### config.mk
export PLATFORM = ihp-sg13g2
export DESIGN_NAME = sum_nbit_serial_flat
export DESIGN_NICKNAME = d
export VERILOG_FILES = /design/src/rtl/sum_nbit_serial_pkg.sv /design/src/rtl/sum_nbit_serial_if.sv /design/src/rtl/sum_nbit_serial_chunk.sv /design/src/rtl/sum_nbit_serial.sv /design/src/flat_wrapper.sv
export SDC_FILE = /design/constraint.sdc
export NUM_CORES = 1
export LEC_CHECK = 0
export BUFFER_PORTS_ARGS = -buffer_cell sg13g2_buf_2
export CORE_AREA = 18 18 129 186
export DETAILED_ROUTE_END_ITERATION = 16
export DIE_AREA = 0 0 147 204
export PLACE_DENSITY = 0.52
export SLEW_MARGIN = 40
export SYNTH_ARGS = -nofsm -noshare
export SYNTH_HDL_FRONTEND = slang
export SYNTH_SLANG_ARGS = --single-unit
export TNS_END_PERCENT = 50
### constraint.sdc
create_clock -name clk -period 2.9 [get_ports clk]
set_clock_uncertainty 0.2 [all_clocks]
set_input_delay 0.435 -clock clk [delete_from_list [all_inputs] [get_ports clk]]
set_output_delay 0.435 -clock clk [all_outputs]
set_load 0.02 [all_outputs]
### src/rtl/sum_nbit_serial_pkg.sv
// Shared definitions for the chunk-serial adder/subtractor: FSM state
// encoding and elaboration-time parameter helpers.
package sum_pkg;

   // FSM state encoding. Kept as plain localparams so the encoding is
   // fixed and visible on the debug state output.
   typedef logic [1:0] state_t;
   localparam state_t IDLE = 2'd0;
   localparam state_t RUN  = 2'd1;
   localparam state_t DONE = 2'd2;

   // A configuration is legal when the operand splits into whole chunks.
   function automatic bit chunk_cfg_ok(input int width, input int chunk);
      return (chunk >= 1) && (chunk <= width) && ((width % chunk) == 0);
   endfunction

   // Bits needed to count chunks 0..nchunk-1. Never narrower than one bit,
   // so a single-chunk build still has a legal counter.
   function automatic int idx_width(input int nchunk);
      return (nchunk > 1) ? $clog2(nchunk) : 1;
   endfunction

   // Bits needed to address any bit position of a width-bit word.
   function automatic int bit_index_width(input int width);
      return (width > 1) ? $clog2(width) : 1;
   endfunction

endpackage

### src/rtl/sum_nbit_serial_if.sv
// Bus interface between a requester and sum_nbit_serial.
//
// Handshake: the requester raises start with sub/a/b/cin valid. The
// request is accepted only on a rising edge where the unit is idle (busy=0
// and done=0); a start seen while busy or done is dropped, not queued.
// Operands are captured on the accepting edge and may change afterwards.
// busy is high for every chunk cycle of the operation. done is a one-cycle
// pulse; sum/cout/ovf are valid from that cycle and hold until the next
// operation completes. state mirrors the FSM for observation only.
interface sum_nbit_serial_if
   import sum_pkg::*;
#(
   parameter int WIDTH = 16
);
   logic             start;
   logic             sub;
   logic [WIDTH-1:0] a;
   logic [WIDTH-1:0] b;
   logic             cin;
   logic             busy;
   logic             done;
   logic [WIDTH-1:0] sum;
   logic             cout;
   logic             ovf;
   state_t           state;

   modport master (
      output start, sub, a, b, cin,
      input  busy, done, sum, cout, ovf, state
   );

   modport slave (
      input  start, sub, a, b, cin,
      output busy, done, sum, cout, ovf, state
   );

endinterface

### src/rtl/sum_nbit_serial_chunk.sv
// CHUNK-bit combinational ripple-carry adder, the single arithmetic block
// shared by every cycle of a serial operation. Also exports the carry into
// its top bit so the caller can form signed overflow on the last chunk.
module sum_chunk #(
   parameter int CHUNK = 4
) (
   input  logic [CHUNK-1:0] a,
   input  logic [CHUNK-1:0] b,
   input  logic             cin,
   output logic [CHUNK-1:0] s,
   output logic             cout,
   output logic             cmsb
);

   // w_c[i] is the carry into bit i; w_c[CHUNK] is the carry out.
   logic [CHUNK:0] w_c;

   assign w_c[0] = cin;

   for (genvar g = 0; g < CHUNK; g++) begin : g_fa
      assign s[g]     = a[g] ^ b[g] ^ w_c[g];
      assign w_c[g+1] = (a[g] & b[g]) | (w_c[g] & (a[g] ^ b[g]));
   end

   assign cout = w_c[CHUNK];
   assign cmsb = w_c[CHUNK-1];

endmodule

### src/rtl/sum_nbit_serial.sv
// Multi-cycle WIDTH-bit adder/subtractor. One CHUNK-bit slice is added per
// clock, least significant slice first, through one shared sum_chunk.
// Subtraction is a + ~b + 1: b is inverted and the carry seeded with 1 at
// capture time, so the run phase is identical for both modes.
module sum_nbit_serial
   import sum_pkg::*;
#(
   parameter int WIDTH = 16,
   parameter int CHUNK = 4
) (
   input  logic               clk,
   input  logic               rst,
   sum_nbit_serial_if.slave   bus
);

   localparam int NCHUNK = WIDTH / CHUNK;
   localparam int IDXW   = idx_width(NCHUNK);
   localparam int BW     = bit_index_width(WIDTH);

   localparam logic [IDXW-1:0] LAST_IDX = IDXW'(NCHUNK - 1);

   // Refuse to build an operand that does not split into whole chunks.
   if (!chunk_cfg_ok(WIDTH, CHUNK)) begin : g_cfg_error
      $error("sum_nbit_serial: WIDTH (%0d) must be a multiple of CHUNK (%0d), 1 <= CHUNK <= WIDTH",
             WIDTH, CHUNK);
   end

   // FSM
   state_t r_state;
   state_t w_next_state;

   // Operand, partial-sum and carry registers
   logic [WIDTH-1:0] r_a;
   logic [WIDTH-1:0] r_b;
   logic [WIDTH-1:0] r_s;
   logic             r_carry;
   logic [IDXW-1:0]  r_idx;

   // Result registers, held between completions
   logic [WIDTH-1:0] r_sum;
   logic             r_cout;
   logic             r_ovf;

   // FSM decode
   logic w_busy;
   logic w_done;
   logic w_capture;
   logic w_step;
   logic w_finish;

   // Chunk datapath
   logic [BW-1:0]    w_base;
   logic [CHUNK-1:0] w_a_chunk;
   logic [CHUNK-1:0] w_b_chunk;
   logic [CHUNK-1:0] w_s_chunk;
   logic             w_chunk_cout;
   logic             w_chunk_cmsb;
   logic [WIDTH-1:0] w_s_full;

   // State register: reset always lands in IDLE, abandoning any operation.
   always_ff @(posedge clk or posedge rst) begin
      if (rst) begin
         r_state <= IDLE;
      end else begin
         r_state <= w_next_state;
      end
   end

   // Next state: accept in IDLE, walk the chunks in RUN, one cycle of DONE.
   always_comb begin
      w_next_state = r_state;
      case (r_state)
         IDLE: begin
            if (bus.start) begin
               w_next_state = RUN;
            end
         end
         RUN: begin
            if (r_idx == LAST_IDX) begin
               w_next_state = DONE;
            end
         end
         DONE: begin
            w_next_state = IDLE;
         end
         default: begin
            w_next_state = IDLE;
         end
      endcase
   end

   // Output decode: status flags and datapath strobes from the current state.
   always_comb begin
      w_busy    = 1'b0;
      w_done    = 1'b0;
      w_capture = 1'b0;
      w_step    = 1'b0;
      w_finish  = 1'b0;
      case (r_state)
         IDLE: begin
            w_capture = bus.start;
         end
         RUN: begin
            w_busy   = 1'b1;
            w_step   = 1'b1;
            w_finish = (r_idx == LAST_IDX);
         end
         DONE: begin
            w_done = 1'b1;
         end
         default: begin
         end
      endcase
   end

   // Bit offset of the chunk being processed this cycle.
   assign w_base    = BW'(int'(r_idx) * CHUNK);
   assign w_a_chunk = r_a[w_base +: CHUNK];
   assign w_b_chunk = r_b[w_base +: CHUNK];

   sum_chunk #(
      .CHUNK (CHUNK)
   ) u_chunk (
      .a    (w_a_chunk),
      .b    (w_b_chunk),
      .cin  (r_carry),
      .s    (w_s_chunk),
      .cout (w_chunk_cout),
      .cmsb (w_chunk_cmsb)
   );

   // Partial sum with this cycle's chunk merged in; on the last chunk this
   // is the complete result, so it can be loaded straight into r_sum.
   always_comb begin
      w_s_full                   = r_s;
      w_s_full[w_base +: CHUNK]  = w_s_chunk;
   end

   // Operand capture and chunk stepping. The operands keep their captured
   // value for the whole run, so later bus changes cannot leak in.
   always_ff @(posedge clk or posedge rst) begin
      if (rst) begin
         r_a     <= '0;
         r_b     <= '0;
         r_s     <= '0;
         r_carry <= 1'b0;
         r_idx   <= '0;
      end else if (w_capture) begin
         r_a     <= bus.a;
         r_b     <= bus.b ^ {WIDTH{bus.sub}};
         r_carry <= bus.sub | bus.cin;
         r_idx   <= '0;
      end else if (w_step) begin
         r_s     <= w_s_full;
         r_carry <= w_chunk_cout;
         r_idx   <= w_finish ? '0 : r_idx + 1'b1;
      end
   end

   // Result registers: loaded only on the edge that enters DONE, so they
   // hold the previous result for the whole of the next run.
   always_ff @(posedge clk or posedge rst) begin
      if (rst) begin
         r_sum  <= '0;
         r_cout <= 1'b0;
         r_ovf  <= 1'b0;
      end else if (w_finish) begin
         r_sum  <= w_s_full;
         r_cout <= w_chunk_cout;
         r_ovf  <= w_chunk_cout ^ w_chunk_cmsb;
      end
   end

   assign bus.busy  = w_busy;
   assign bus.done  = w_done;
   assign bus.sum   = r_sum;
   assign bus.cout  = r_cout;
   assign bus.ovf   = r_ovf;
   assign bus.state = r_state;

endmodule

### src/flat_wrapper.sv
// flat-port wrapper written by rule: the top's interface ports become plain ports
module sum_nbit_serial_flat import sum_pkg::*;
#(
   parameter int WIDTH = 16,
   parameter int CHUNK = 4
)
  (clk, rst, bus_start, bus_sub, bus_a, bus_b, bus_cin, bus_busy, bus_done, bus_sum, bus_cout, bus_ovf, bus_state);
  sum_nbit_serial_if #(.WIDTH(WIDTH)) bus_i ();
  input  logic clk;
  input  logic rst;
  input wire logic [$bits(bus_i.start)-1:0] bus_start;
  input wire logic [$bits(bus_i.sub)-1:0] bus_sub;
  input wire logic [$bits(bus_i.a)-1:0] bus_a;
  input wire logic [$bits(bus_i.b)-1:0] bus_b;
  input wire logic [$bits(bus_i.cin)-1:0] bus_cin;
  output wire logic [$bits(bus_i.busy)-1:0] bus_busy;
  output wire logic [$bits(bus_i.done)-1:0] bus_done;
  output wire logic [$bits(bus_i.sum)-1:0] bus_sum;
  output wire logic [$bits(bus_i.cout)-1:0] bus_cout;
  output wire logic [$bits(bus_i.ovf)-1:0] bus_ovf;
  output wire logic [$bits(bus_i.state)-1:0] bus_state;
  assign bus_i.start = bus_start;
  assign bus_i.sub = bus_sub;
  assign bus_i.a = bus_a;
  assign bus_i.b = bus_b;
  assign bus_i.cin = bus_cin;
  assign bus_busy = bus_i.busy;
  assign bus_done = bus_i.done;
  assign bus_sum = bus_i.sum;
  assign bus_cout = bus_i.cout;
  assign bus_ovf = bus_i.ovf;
  assign bus_state = bus_i.state;
  sum_nbit_serial #(.WIDTH(WIDTH), .CHUNK(CHUNK)) u_core (.clk(clk), .rst(rst), .bus(bus_i));
endmodule
### ihp-sg13g2_excerpts/config.mk
# Some lines of ihp-sg13g2/config.mk
# A value set with ?= is a default, which the design's own settings replace.
export DONT_USE_CELLS += \
sg13g2_lgcp_1 \
sg13g2_sighold \
sg13g2_slgcp_1 \
sg13g2_dfrbp_2
export IO_PLACER_V ?= Metal2
export IO_PLACER_H ?= Metal3
export CORE_MARGIN ?= 17.5
export PLACE_DENSITY ?= 0.65
export MIN_ROUTING_LAYER    ?= Metal2
export MAX_ROUTING_LAYER    ?= Metal5
### ihp-sg13g2_excerpts/tech.lef
# Some lines of ihp-sg13g2/lef/sg13g2_tech.lef
LAYER Metal2
  TYPE ROUTING ;
  DIRECTION VERTICAL ;
  PITCH 0.48 ;
  WIDTH 0.20 ;
END Metal2
LAYER Metal3
  TYPE ROUTING ;
  DIRECTION HORIZONTAL ;
  PITCH 0.42 ;
  WIDTH 0.20 ;
END Metal3
LAYER Metal4
  TYPE ROUTING ;
  DIRECTION VERTICAL ;
  PITCH 0.48 ;
  WIDTH 0.20 ;
END Metal4
LAYER Metal5
  TYPE ROUTING ;
  DIRECTION HORIZONTAL ;
  PITCH 0.42 ;
  WIDTH 0.20 ;
END Metal5
# Some lines of ihp-sg13g2/lef/sg13g2_stdcell.lef
SITE CoreSite
  CLASS CORE ;
  SIZE 0.48 BY 3.78 ;
END CoreSite
### ihp-sg13g2_excerpts/setRC.tcl
# Some lines of ihp-sg13g2/setRC.tcl
# Resistance in kohm and capacitance in pF, per um of wire. Final timing uses extracted values instead.
set_layer_rc -layer Metal2 -resistance 2.53519E-03 -capacitance 1.69121E-04
set_layer_rc -layer Metal3 -resistance 1.54329E-03 -capacitance 1.82832E-04
set_layer_rc -layer Metal4 -resistance 6.31424E-04 -capacitance 1.66454E-04
set_layer_rc -layer Metal5 -resistance 6.84051E-04 -capacitance 8.57431E-05
set_wire_rc -signal -resistance 2.07259E-03 -capacitance 1.73072E-04
set_wire_rc -clock -resistance 2.48603E-03 -capacitance 1.44812E-04
### ihp-sg13g2_excerpts/cells.lib
/* Excerpt of the cell library that the flow read, with its values unchanged. Cells: for some kinds
   of gate, the type with the most instances after synthesis (run 1). It also covers part of the
   worst setup path after layout (run 1). Some of that path's arcs have their delay table, with only
   the index points near the path's slews and loads. Of an arc's conditions, only those that set its
   delay on the path are kept. The other tables are samples, cut to their first index points. Other
   cells, attributes and tables are omitted. */
/* ihp-sg13g2/lib/sg13g2_stdcell_typ_1p20V_25C.lib */
library (sg13g2_stdcell_typ_1p20V_25C) {
  delay_model : table_lookup;
  capacitive_load_unit (1,pf);
  leakage_power_unit : "1pW";
  time_unit : "1ns";
  voltage_unit : "1V";
  nom_temperature : 25;
  nom_voltage : 1.2;
  operating_conditions (sg13g2_stdcell_typ_1p20V_25C) {
    process : 1;
    temperature : 25;
    voltage : 1.2;
  }
  power_lut_template (POWER_7x7ds1) {
    variable_1 : input_transition_time;
    variable_2 : total_output_net_capacitance;
  }
  lu_table_template (TIMING_DELAY_7x7ds1) {
    variable_1 : input_net_transition;
    variable_2 : total_output_net_capacitance;
  }
  power_lut_template (passive_POWER_7x1ds1) {
    variable_1 : input_transition_time;
  }
  cell (sg13g2_buf_1) {
    area : 7.2576;
    pin (X) {
      direction : "output";
      function : "A";
      timing () {
        related_pin : "A";
        timing_sense : positive_unate;
        timing_type : combinational;
        cell_rise (TIMING_DELAY_7x7ds1) {
          index_1 ("0.0186, 0.0966, 0.174, 0.3294");
          index_2 ("0.0234, 0.039");
          values ( \
            "0.115315, 0.158891", \
            "0.149228, 0.192875", \
            "0.170779, 0.214343", \
            "0.202704, 0.246186" \
          );
        }
      }
    }
    pin (A) {
      direction : "input";
      capacitance : 0.00226339;
    }
  }
  cell (sg13g2_dfrbpq_1) {
    area : 48.9888;
    cell_leakage_power : 510.516;
    pin (Q) {
      direction : "output";
      function : "IQ";
    }
    pin (CLK) {
      direction : "input";
      capacitance : 0.00276968;
      internal_power () {
        rise_power (passive_POWER_7x1ds1) {
          index_1 ("0.0186, 0.0966");
          values ( \
            "0.0110468, 0.0106605" \
          );
        }
      }
    }
    pin (D) {
      direction : "input";
      capacitance : 0.00141962;
    }
    pin (RESET_B) {
      direction : "input";
      capacitance : 0.00508666;
    }
    ff (IQ,IQN) {
      clear : "RESET_B'";
      clocked_on : "CLK";
      next_state : "D";
    }
  }
  cell (sg13g2_mux2_1) {
    area : 18.144;
    cell_leakage_power : 246.339;
    pin (X) {
      direction : "output";
      function : "(!S*A0)+(S*A1)";
      internal_power () {
        related_pin : "S";
        rise_power (POWER_7x7ds1) {
          index_1 ("0.0186, 0.0966");
          index_2 ("0.001, 0.0234");
          values ( \
            "0.00907677, 0.00945737", \
            "0.00898543, 0.00934673" \
          );
        }
      }
    }
    pin (A0) {
      direction : "input";
      capacitance : 0.00278055;
    }
    pin (A1) {
      direction : "input";
      capacitance : 0.00288461;
    }
    pin (S) {
      direction : "input";
      capacitance : 0.00505031;
    }
  }
  cell (sg13g2_mux4_1) {
    area : 38.1024;
    pin (X) {
      direction : "output";
      function : "(A0*(!S0*!S1))+(A1*(S0*!S1))+(A2*(!S0*S1))+(A3*(S0*S1))";
      timing () {
        related_pin : "S0";
        timing_sense : negative_unate;
        timing_type : combinational;
        when : "(A2 * !A3 * S1)";
        cell_fall (TIMING_DELAY_7x7ds1) {
          index_1 ("0.0966, 0.174, 0.3294");
          index_2 ("0.001, 0.0234, 0.039, 0.0648");
          values ( \
            "0.234428, 0.315231, 0.355565, 0.416041", \
            "0.259685, 0.3404, 0.380296, 0.440952", \
            "0.296848, 0.377372, 0.417106, 0.477745" \
          );
        }
      }
    }
    pin (A0) {
      direction : "input";
      capacitance : 0.0027824;
    }
    pin (A1) {
      direction : "input";
      capacitance : 0.00275974;
    }
    pin (A2) {
      direction : "input";
      capacitance : 0.00278105;
    }
    pin (A3) {
      direction : "input";
      capacitance : 0.00284281;
    }
    pin (S0) {
      direction : "input";
      capacitance : 0.00824878;
    }
    pin (S1) {
      direction : "input";
      capacitance : 0.00501805;
    }
  }
  cell (sg13g2_nand4_1) {
    area : 10.8864;
    pin (Y) {
      direction : "output";
      function : "!(A*B*C*D)";
      timing () {
        related_pin : "B";
        timing_sense : negative_unate;
        timing_type : combinational;
        cell_fall (TIMING_DELAY_7x7ds1) {
          index_1 ("0.0966, 0.174, 0.3294");
          index_2 ("0.001, 0.0234");
          values ( \
            "0.0971045, 0.281225", \
            "0.115536, 0.311595", \
            "0.142168, 0.366828" \
          );
        }
      }
    }
    pin (A) {
      direction : "input";
      capacitance : 0.00287103;
    }
    pin (B) {
      direction : "input";
      capacitance : 0.00301034;
    }
    pin (C) {
      direction : "input";
      capacitance : 0.00302907;
    }
    pin (D) {
      direction : "input";
      capacitance : 0.00299934;
    }
  }
  cell (sg13g2_nor2_1) {
    area : 7.2576;
    cell_leakage_power : 82.9235;
    pin (Y) {
      direction : "output";
      function : "!(A+B)";
    }
    pin (A) {
      direction : "input";
      capacitance : 0.00304068;
    }
    pin (B) {
      direction : "input";
      capacitance : 0.00291906;
    }
  }
  cell (sg13g2_nor3_1) {
    area : 9.072;
    pin (Y) {
      direction : "output";
      function : "!(A+B+C)";
      timing () {
        related_pin : "A";
        timing_sense : negative_unate;
        timing_type : combinational;
        cell_fall (TIMING_DELAY_7x7ds1) {
          index_1 ("0.0966, 0.174");
          index_2 ("0.001, 0.0234");
          values ( \
            "0.0590057, 0.125673", \
            "0.0774816, 0.161785" \
          );
        }
      }
    }
    pin (A) {
      direction : "input";
      capacitance : 0.00301098;
    }
    pin (B) {
      direction : "input";
      capacitance : 0.00302226;
    }
    pin (C) {
      direction : "input";
      capacitance : 0.00289876;
    }
  }
  cell (sg13g2_xnor2_1) {
    area : 14.5152;
    cell_leakage_power : 194.767;
    pin (Y) {
      direction : "output";
      function : "!(A^B)";
    }
    pin (A) {
      direction : "input";
      capacitance : 0.00562179;
    }
    pin (B) {
      direction : "input";
      capacitance : 0.00508831;
    }
  }
}
### Cells and area after synthesis (run 1), for the excerpt's cell types

Cells by type
* dfrbpq_1: number 67, area 3282.2 sq um
* mux2_1: number 43, area 780.2 sq um
* nor2_1: number 26, area 188.7 sq um
* xnor2_1: number 23, area 333.8 sq um
* buf_1: number 18, area 130.6 sq um
* nor3_1: number 16, area 145.2 sq um
* mux4_1: number 8, area 304.8 sq um
* nand4_1: number 8, area 87.1 sq um
* types not in the excerpt (20): number 102, area 1003.2 sq um
* all cells: number 311, area 6255.9 sq um

### Slew, load and delay along the final worst setup path (run 1)

With extracted wires. A load is pins plus wire; the timer also models wire resistance, so a delay can differ from the table's value at that load.

* kind: flip-flop to flip-flop
* launch clock arrival: 0.3029 ns

Arcs
* dfrbpq_1: timing arc CLK -> Q, edges rise -> rise, input wire delay 0.0000 ns, input transition 0.0270 ns, fanout 6, output load 0.0480 pF, cell delay 0.2937 ns
* buf_1: timing arc A -> X, edges rise -> rise, input wire delay 0.0002 ns, input transition 0.1989 ns, fanout 7, output load 0.0342 pF, cell delay 0.2058 ns
* mux4_1: timing arc S0 -> X, edges rise -> fall, input wire delay 0.0003 ns, input transition 0.1454 ns, fanout 5, output load 0.0267 pF, cell delay 0.3392 ns
* xnor2_1: timing arc B -> Y, edges fall -> rise, input wire delay 0.0006 ns, input transition 0.1080 ns, fanout 8, output load 0.0323 pF, cell delay 0.2729 ns
* buf_1: timing arc A -> X, edges rise -> rise, input wire delay 0.0000 ns, input transition 0.2892 ns, fanout 6, output load 0.0256 pF, cell delay 0.2003 ns
* buf_1: timing arc A -> X, edges rise -> rise, input wire delay 0.0003 ns, input transition 0.1118 ns, fanout 8, output load 0.0360 pF, cell delay 0.1882 ns
* nor3_1: timing arc A -> Y, edges rise -> fall, input wire delay 0.0002 ns, input transition 0.1524 ns, fanout 1, output load 0.0051 pF, cell delay 0.0870 ns
* a221oi_1: timing arc B1 -> Y, edges fall -> rise, input wire delay 0.0001 ns, input transition 0.0557 ns, fanout 1, output load 0.0041 pF, cell delay 0.1362 ns
* nand4_1: timing arc B -> Y, edges rise -> fall, input wire delay 0.0000 ns, input transition 0.1218 ns, fanout 1, output load 0.0048 pF, cell delay 0.1346 ns

* data arrival time: 2.1624 ns
* required time: 2.8493 ns
* path slack: 0.6869 ns

==> impl_results.md, run 1 <==
* Outcome: finished, violations left
* Failing checks: fanout limit
* Top cells by area, synth: dfrbpq_1 52%, mux2_1 12%, xnor2_1 5.3%, mux4_1 4.9%, a21oi_1 3.3%
* Skew-Pair Late Insertion Delay at 0.30 ns
* Initial antenna violation count at 0
* Data arrival, critical path at 2.16 ns
* Clk pin slew, worst setup/hold paths at 0.03 ns
* Top FF cell, synth: dfrbpq_1
* Slew @ Worst Pin at 0.534 ns
* Post-detail-place hpwl at 9120 um
* Post-synth top cells: 67 x dfrbpq_1, 43 x mux2_1, 26 x nor2_1
* Die area at 30000 um2
* RSZ-0062 raised after global routing: false
* Setup TNS at 0 ns
* Post-CTS Repair Setup Buffers at 0
* Tcrit/Tclk final at 76.3%
* CTS Buf Count at 17
* Port bufs at 58
* Number of distinct library cells after synthesis at 28
* Metal3 routed WL at 5020 um
* Number of tapcells at 0
* Relative slew margins at 78.7%
* CTS Hold Buffers Added at 0
* Sinks on Clock Net at 67
* Via count at 2620
* Share of cells above drive strength 1 at 18.8%
* Min Tclk post-route at 2.21 ns
* I/O pins at 59
* Clock tree from TritonCTS: done
* Register bit total from synthesis at 67
* Die span in x at 147 um
* Initial detailed-routing violation count at 199
* # diodes at 0
* Final setup viols at 0
* Core area at 18400 um2
* Max-cap violations at 0
* Mapped Area at 6260 um2
* Critical Path Fanout Max at 8
* Die Ht at 204 um
* Most common cell in the netlist: dfrbpq_1
* Post-route DRC at 0
* Synthesized area per cell at 20.1 um2
* Starting density of the core at 34.1%
* Final setup margin at 0.687 ns
* Design Area, Final at 7640 um2
* CP startpoint kind: flop
* CP Class: flop to flop
* ANT nets after route at 0
* Cell Area, Placed at 6820 um2
* Area grow syn2layout at 22.1%
* Routed length per instance at 28.9 um
* Root Buffer: buf_8
* Crit end category: flop
* H-Tree Depth at 4
* WL final at 11900 um
* Post-Synthesis Cells at 311
* Fmax at 0.452 GHz
* Drt pass-1 iters at 4
* DR top layer: Metal4
* Total congestion overflow at 0
* Worst Hold Class: flop to flop
* Critical path data required time at 2.85 ns
* GRT Util Overall at 5.66%
* Wire length on Metal2 at 6550 um
* Synth Warn # at 1
* Metal4 WL post-DR at 292 um
* Post-CTS sizing at 0
* Layout Nets at 436
* Pre-CTS WS at 0.765 ns
* Largest net degree at the start of global routing at 17
* Final count of hold timing violations at 0
* Num rows at 44
* Setup slack, reg-to-reg at 0.69 ns
* Synth top area share at 52.5%
* Area leader, netlist: dfrbpq_1
* Mapped Nets at 348
* Clk buf depth at 2
* Vias/cell at 6.39
* Max-slew violations at 0
* Max-fanout violation count at 1
* Seq/Total Area, Yosys at 52.5%
* Vias in the first global route at 2743
* GP Congestion at 0.501
* First-pass GRT wire length at 18400 um
-- critical path, cell delays in order (launching register included) --
cell      delay [ns]
dfrbpq_1        0.29
buf_1           0.21
mux4_1          0.34
xnor2_1         0.27
buf_1           0.20
buf_1           0.19
nor3_1          0.09
a221oi_1        0.14
nand4_1         0.13
-- through the flow --
stage,utilization (%),instances,hold slack (ns)
final,41.6,410,0.102
after global routing,41.6,410,0.0736
after CTS,41.6,410,0.104
after detailed placement,37.1,380,0.0933
after global placement,37.1,380,0.0990
after floorplan,-,311,0.0810
-- cells in the final DEF, fill, tap and decap left out, drive strengths merged --
cell type / n
mux2: 43
nor2b: 1
nand2: 11
xor2: 1
a22oi: 3
a21o: 2
mux4: 8
or3: 1
nor4: 9
and2: 4
inv: 22
nand3b: 1
or4: 1
xnor2: 23
a21oi: 23
o21ai: 7
a221oi: 8
nand2b: 3
or2: 5
nand3: 7
nor3: 16
dfrbpq: 67
buf: 110
nand4: 8
nor2: 26
-- cells by family after synthesis --
kind of cell              share of synthesized area, %
DFF                                               52.5
buffers and inverters                             4.32
xor gates and xnor gates                          5.57
and+or+nand+nor                                   13.2
AOI/OAI and AO/OA                                 7.13
muxes                                             17.3
-- sequential cells by signal, indices dropped and copies added, names as in the netlist --
signal	flops
u_core.bus.ovf	1
u_core.bus.state	2
u_core.r_idx	2
u_core.bus.cout	1
u_core.r_a	16
u_core.r_carry	1
u_core.r_s	12
u_core.bus.sum	16
u_core.r_b	16
-- final cells by class --
type	instances	area, um2
inverter	9	49.0
timing repair buffer	93	782
fill	1092	10700
clock inverter	13	70.8
sequential	67	3280
clock buffer	17	749
multi-input combinational	211	2700
-- final timing paths --
| check | start | to | depth (start not counted) |
|---|---|---|---|
| worst max register to register | u_core.r_idx[0] | u_core.r_s[7] | 8 |
| worst min register to register | u_core.r_b[10] | u_core.r_b[10] | 2 |
| min in group asynchronous | rst | u_core.bus.sum[0] | 2 |
| worst max-delay path | u_core.r_idx[0] | u_core.r_s[7] | 8 |
| max in group asynchronous | rst | u_core.r_a[5] | 5 |
| worst min-delay path | u_core.r_b[10] | u_core.r_b[10] | 2 |
-- metal layers --
metal / up-vias / global-route usage, %
Metal5: - / 0
Metal1: 1367 / -
Metal4: 0 / 0.0611
Metal2: 1198 / 15.2
Metal3: 55 / 8.15
Power of run 1 is not shown: default switching activity piles up to over one toggle a cycle in this logic, so the estimate is an artifact.
==> inputs of run 2 (changes only) <==
- ABC_AREA: unset -> 1
- CORE_AREA: 18 18 129 186 -> 18 18 125 180
- DIE_AREA: 0 0 147 204 -> 0 0 143 198
- clock period: 2.9 -> 2.3 ns (I/O delays scaled with it)
==> run 2 against run 1 <==
Against the previous run:
- the run still ends with fanout limit unresolved
- worst hold slack worse by 0.082 ns
- final cell count is 12% higher
- routed wire length is 0.83% lower
- largest cell class unchanged
- critical endpoint is now u_core.r_carry
- highest routed layer unchanged
- worst setup slack worse by 0.41 ns
==> impl_results.md, run 2 <==
* Data arrival, critical path at 1.99 ns
* Largest net degree at the start of global routing at 17
* Failing checks: fanout limit
* Via count at 2590
* Max-slew violations at 0
* Synth Warn # at 1
* Register bit total from synthesis at 67
* Commonest non-fill, non-tap cell in the layout: dfrbpq_1
* Hold Path Cell Cnt at 3
* Synth top area share at 56.5%
* CP Class: flop to flop
* Critical Path Fanout Max at 8
* Relative slew margins at 86.9%
* I/O pins at 59
* Die Ht at 198 um
* Final setup viols at 0
* Post-detail-place hpwl at 9390 um
* Die area at 28300 um2
* Xor/xnor share of the synthesized area at 5.24%
* Area grow syn2layout at 26.0%
* Synthesized area per cell at 16.8 um2
* CTS Buf Count at 17
* Worst R2R Path Depth at 14
* Cell Area, Placed at 6490 um2
* Die span in x at 143 um
* First-pass GRT wire length at 18700 um
* Seq/Total Area, Yosys at 56.5%
* Initial detailed-routing violation count at 118
* Post-synthesis simple-gate area fraction at 18.3%
* Core area at 16900 um2
* Number of tapcells at 0
* Mapped Area at 5810 um2
* Top cells by area, synth: dfrbpq_1 56%, a21oi_1 7.3%, nand2_1 6.2%, nor2_1 5.6%, xnor2_1 4.2%
* Setup crit end: u_core.r_carry
* Vias in the first global route at 2776
* Min Tclk post-route at 2.02 ns
* Tcrit/Tclk final at 87.9%
* Most used cell, CP: nand2_1
* Final setup margin at 0.278 ns
* Top FF cell, synth: dfrbpq_1
* Worst path max stage delay at 0.24 ns
* Crit path launch: u_core.r_idx[1]
* Total congestion overflow at 0
* Post-synthesis compound-gate area fraction at 11.0%
* Crit end category: flop
* Area leader, netlist: dfrbpq_1
* Static leakage at 639 nW
* Multiplexer share of the synthesized area at 4.06%
* Setup slack, reg-to-reg at 0.28 ns
* # diodes at 0
* Wire length on Metal2 at 6910 um
* Pre-CTS WS at 0.309 ns
* Clock tree from TritonCTS: done
* Outcome: finished, violations left
* Port bufs at 58
* Slew @ Worst Pin at 0.329 ns
* Drt pass-1 iters at 4
* Fmax at 0.495 GHz
* Skew-Pair Late Insertion Delay at 0.30 ns
* Post-Synthesis Cells at 347
* Layout Nets at 486
* Max-cap violations at 0
* Vias/cell at 5.63
* Max-fanout violation count at 1
* CP startpoint kind: flop
* GP Congestion at 0.482
* Routed length per instance at 25.6 um
* Root Buffer: buf_8
* Starting density of the core at 34.4%
* Mapped Nets at 384
* Crit Reg-Reg Startpoint: u_core.r_idx[1]
* Metal3 routed WL at 4740 um
* Metal4 WL post-DR at 125 um
* Clk pin slew, worst setup/hold paths at 0.03 ns
* Worst Hold Class: input port to flop
* Worst VDD drop at 6500 uV
* Share of cells above drive strength 1 at 17.2%
* Crit-path slowest cell: nor2_1
* Power Density at 810 nW/um2
* Post-synth top cells: 67 x dfrbpq_1, 50 x nand2_1, 47 x a21oi_1
* Number of distinct library cells after synthesis at 24
* Final count of hold timing violations at 0
* WL final at 11800 um
* Most common cell in the netlist: dfrbpq_1
* Setup TNS at 0 ns
* Design Area, Final at 7330 um2
* Sinks on Clock Net at 67
* CP Cell Sequence: buf_1 -> inv_1 -> nor2_1 -> nand2_1 -> nand2_1 -> nor2_1 -> xnor2_1 -> o21ai_1 -> nand2_1 -> nand3_1 -> nand2_1 -> nand2_1 -> nand2_1 -> o21ai_1
* Capturing point of the worst reg2reg path: u_core.r_carry
* Critical path data required time at 2.26 ns
* ANT nets after route at 0
* Commonest cells after routing, fill and taps aside: 67 x dfrbpq_1, 59 x buf_2, 50 x nand2_1, 47 x a21oi_1, 45 x nor2_1
* Largest family of logic cells by synthesized area: simple AND/OR/NAND/NOR gates
* Initial antenna violation count at 0
* Post-CTS Repair Setup Buffers at 0
* H-Tree Depth at 4
* Num rows at 42
* Post-route DRC at 0
* RSZ-0062 raised after global routing: false
* GRT Util Overall at 6.15%
* Clk buf depth at 2
-- run 2: worst max-delay path, delay by kind of cell (launching register included) --
kind	cells	cell delay, ns
compound gates	2	0.20
xor+xnor	1	0.13
buf+inv	2	0.27
flops	1	0.23
simple gates	9	0.88
-- run 2: repair_timing --
item / 4_1_cts / 5_1_grt
setup endpoints to repair: 0 / 0
endpoints found under the hold margin: 0 / 1
hold buffers: 0 / 1
resized for setup: 0 / 0
-- run 2: routing by layer --
| metal | global-route usage (%) | vias up | part of all wire, % |
|---|---|---|---|
| Metal5 | 0 | - | 0 |
| Metal4 | 0 | 0 | 1.1 |
| Metal3 | 9.05 | 22 | 40 |
| Metal2 | 16.2 | 1153 | 59 |
| Metal1 | - | 1415 | - |
-- run 2: metrics by stage --
| step | hold slack (ns) | std cells | utilization [%] | power, mW |
|---|---|---|---|---|
| finish | 0.0193 | 460 | 43.3 | 5.94 |
| global route | 0.000694 | 460 | 43.3 | 6.32 |
| CTS | 0.00223 | 459 | 43.2 | 6.00 |
| detailed placement | 0.0926 | 429 | 38.4 | 4.49 |
| global placement | 0.0888 | 429 | 38.4 | 4.47 |
| floorplan | 0.0794 | 347 | - | 3.87 |
-- run 2: logic make-up (layout without fill, tap and decap cells) --
kind of cell | count (synthesis) | after routing
AOI/OAI and AO/OA | 69 | 69
xor gates and xnor gates | 21 | 21
buffers and inverters | 42 | 155
DFF | 67 | 67
muxes | 13 | 13
and+or+nand+nor | 135 | 135
-- run 2: worst min path at each step --
stage | startpoint | end | slack [ns]
2_1_floorplan | u_core.r_s[0] | u_core.r_s[0] | 0.08
6_report | bus_a[5] | u_core.r_a[5] | 0.02
3_5_place_dp | u_core.bus.sum[14] | u_core.bus.sum[14] | 0.09
4_1_cts | bus_a[7] | u_core.r_a[7] | 0.002
5_1_grt | bus_a[4] | u_core.r_a[4] | 0.0007
3_3_place_gp | u_core.r_s[9] | u_core.r_s[9] | 0.09
-- run 2: power breakdown --
group	total [mW]	switching [mW]	internal [mW]
sequential	2.58	0.219	2.36
combinational	1.87	1.16	0.712
clock	1.48	0.424	1.06
total	5.94	1.80	4.13
-- run 2: cell type report --
type / instances / area [um2]
clock buffers: 17 / 749
clock inverters: 13 / 70.8
fillers: 1067 / 9590
inverters: 24 / 132
multi-input cells: 238 / 2240
flip-flops and latches: 67 / 3280
repair buffers: 101 / 849
Power figures use the tool's default switching activity.
==> inputs of run 3 (changes only) <==
- GPL_TIMING_DRIVEN: unset -> 0
==> run 3 against run 2 <==
Against the previous run:
- the flow still finishes with violations (fanout limit)
- non-clock buffer count rose by 3
- critical path depth unchanged
- first-iteration DRC count increased by 22%
- final cell count increased by 0.65%
- register-to-register slack lost 0.07 ns
- fmax decreased by 3.3%
- die area stayed put
- flip-flop and latch count stayed put
- global-route usage up 0.26 points
- clock-buffer cell count stayed put
- via count rose by 1.5%
==> impl_results.md, run 3 (synthesized netlist as in run 2, its figures left out) <==
* Initial detailed-routing violation count at 144
* Sinks on Clock Net at 67
* Largest net degree at the start of global routing at 17
* First-pass GRT wire length at 19100 um
* Skew-Pair Late Insertion Delay at 0.29 ns
* Core area at 16900 um2
* Num rows at 42
* Die Ht at 198 um
* I/O pins at 59
* Vias in the first global route at 2770
* RSZ-0062 raised after global routing: false
* Fill count at 1072
* Hold endpoint: u_core.r_a[9]
* Crit-path slowest cell: nor2_2
* CP Class: flop to flop
* GRT Util Overall at 6.41%
* Worst path max stage delay at 0.22 ns
* Initial antenna violation count at 0
* Most used cell, CP: nand3_1
* Layout Nets at 489
* Worst Hold Launch: bus_a[9]
* Worst R2R Path Depth at 14
* Crit Reg-Reg Startpoint: u_core.r_idx[1]
* Final setup viols at 0
* Area grow syn2layout at 26.7%
* WL final at 12400 um
* Max-slew violations at 0
* H-Tree Depth at 4
* Drt pass-1 iters at 4
* Max-cap violations at 0
* CP startpoint kind: flop
* Data arrival, critical path at 2.07 ns
* Failing checks: fanout limit
* Fmax at 0.478 GHz
* CP Cell Sequence: buf_4 -> buf_1 -> nor2_2 -> buf_2 -> buf_2 -> a22oi_1 -> nand3_1 -> nand2b_1 -> nand2_1 -> inv_1 -> nand3_1 -> nand3_1 -> nand3_1 -> nand2_1
* Post-route DRC at 0
* Critical Path Fanout Max at 8
* Capturing point of the worst reg2reg path: u_core.r_s[11]
* Metal4 usage in global routing at 0.144%
* Relative slew margins at 89.1%
* Root Buffer: buf_8
* Critical path data required time at 2.27 ns
* Clk buf depth at 2
* Commonest cells after routing, fill and taps aside: 67 x dfrbpq_1, 60 x buf_2, 49 x nand2_1, 47 x a21oi_1, 45 x nor2_1
* Metal3 routed WL at 4930 um
* Die area at 28300 um2
* Routed length per instance at 26.8 um
* Total congestion overflow at 0
* Share of cells above drive strength 1 at 17.9%
* GP Congestion at 0.484
* Metal4 WL post-DR at 217 um
* Number of tapcells at 0
* Commonest non-fill, non-tap cell in the layout: dfrbpq_1
* Max-fanout violation count at 1
* Area occupied by multi-input gates at 2250 um2
* CTS Buf Count at 17
* Port bufs at 57
* Starting density of the core at 34.4%
* ANT nets after route at 0
* Grt Metal3 use at 8.86%
* Worst Hold Class: input port to flop
* Clk pin slew, worst setup/hold paths at 0.03 ns
* Post-detail-place hpwl at 9830 um
* Via count at 2630
* Crit path launch: u_core.r_idx[1]
* Crit end category: flop
* Vias/cell at 5.68
* Finished Core Util at 43.6%
* Setup slack, reg-to-reg at 0.21 ns
* CTS Hold Buffers Added at 0
* Hold Path Cell Cnt at 3
* Outcome: finished, violations left
* Slew @ Worst Pin at 0.274 ns
* Metal2 Resource Use GR at 17.5%
* Busiest grt layer: Metal2
* Hold_ws at 0.0187 ns
* Tcrit/Tclk final at 90.9%
* # diodes at 0
* Min Tclk post-route at 2.09 ns
* FF/Latch Area at 3280 um2
* Final count of hold timing violations at 0
* Die span in x at 143 um
* Wire length on Metal2 at 7260 um
* Clock tree from TritonCTS: done
run 3: cell types whose count changed in the layout (fill, tap and decap cells not counted):
cell and delta:
buf_1 +1, buf_2 +1, buf_4 +1, buf_8 +1, dlygate4sd3_1 -1, nand2_1 -1
nand2_2 +1
run 3: cell type report:
| class | count | area share (%) |
|---|---|---|
| Clock buffer | 17 | 10.2 |
| Inverter | 24 | 1.80 |
| Multi-Input combinational cell | 238 | 30.5 |
| Clock inverter | 13 | 0.960 |
| Sequential cell | 67 | 44.5 |
| Buffer | 18 | 2.12 |
| Timing Repair Buffer | 86 | 9.92 |
run 3: worst max-delay path, delay by kind of cell, from the launching register on:
kind | cells | cell delay (ns)
and+or+nand+nor | 8 | 0.88
buffers and inverters | 5 | 0.59
DFF | 1 | 0.19
AOI/OAI and AO/OA | 1 | 0.12
run 3: how the worst max path moves through the flow:
stage                                   end  slack [ns]  cells after the start
after floorplan             u_core.bus.cout        0.38                      1
after global placement        u_core.r_b[6]       -0.17                      2
after detailed placement      u_core.r_s[6]        0.04                     11
after CTS                 u_core.bus.sum[6]        0.05                     11
after global routing         u_core.r_carry       0.001                     14
final                        u_core.r_s[11]        0.21                     14
run 3: metal layers:
| layer | part of all wire [%] | vias up |
|---|---|---|
| Metal1 | - | 1415 |
| Metal2 | 58 | 1184 |
| Metal3 | 40 | 31 |
| Metal4 | 1.7 | 0 |
| Metal5 | 0 | - |
run 3: stage by stage:
step / instances / setup slack [ns] / setup TNS, ns / cell area, um2
2_1_floorplan: 347 / 0.376 / 0 / 5810
3_3_place_gp: 404 / -0.166 / -10.03 / 6330
3_5_place_dp: 432 / 0.0416 / 0 / 6530
4_1_cts: 462 / 0.0537 / 0 / 7350
5_1_grt: 463 / 0.00101 / 0 / 7370
6_report: 463 / 0.208 / 0 / 7370
run 3: repair_timing:
item                                    in CTS  in global routing
resized for setup                            0                  2
endpoints found under the setup margin       0                 13
setup buffers                                0                  1
Power of run 3 is left out for the same reason.
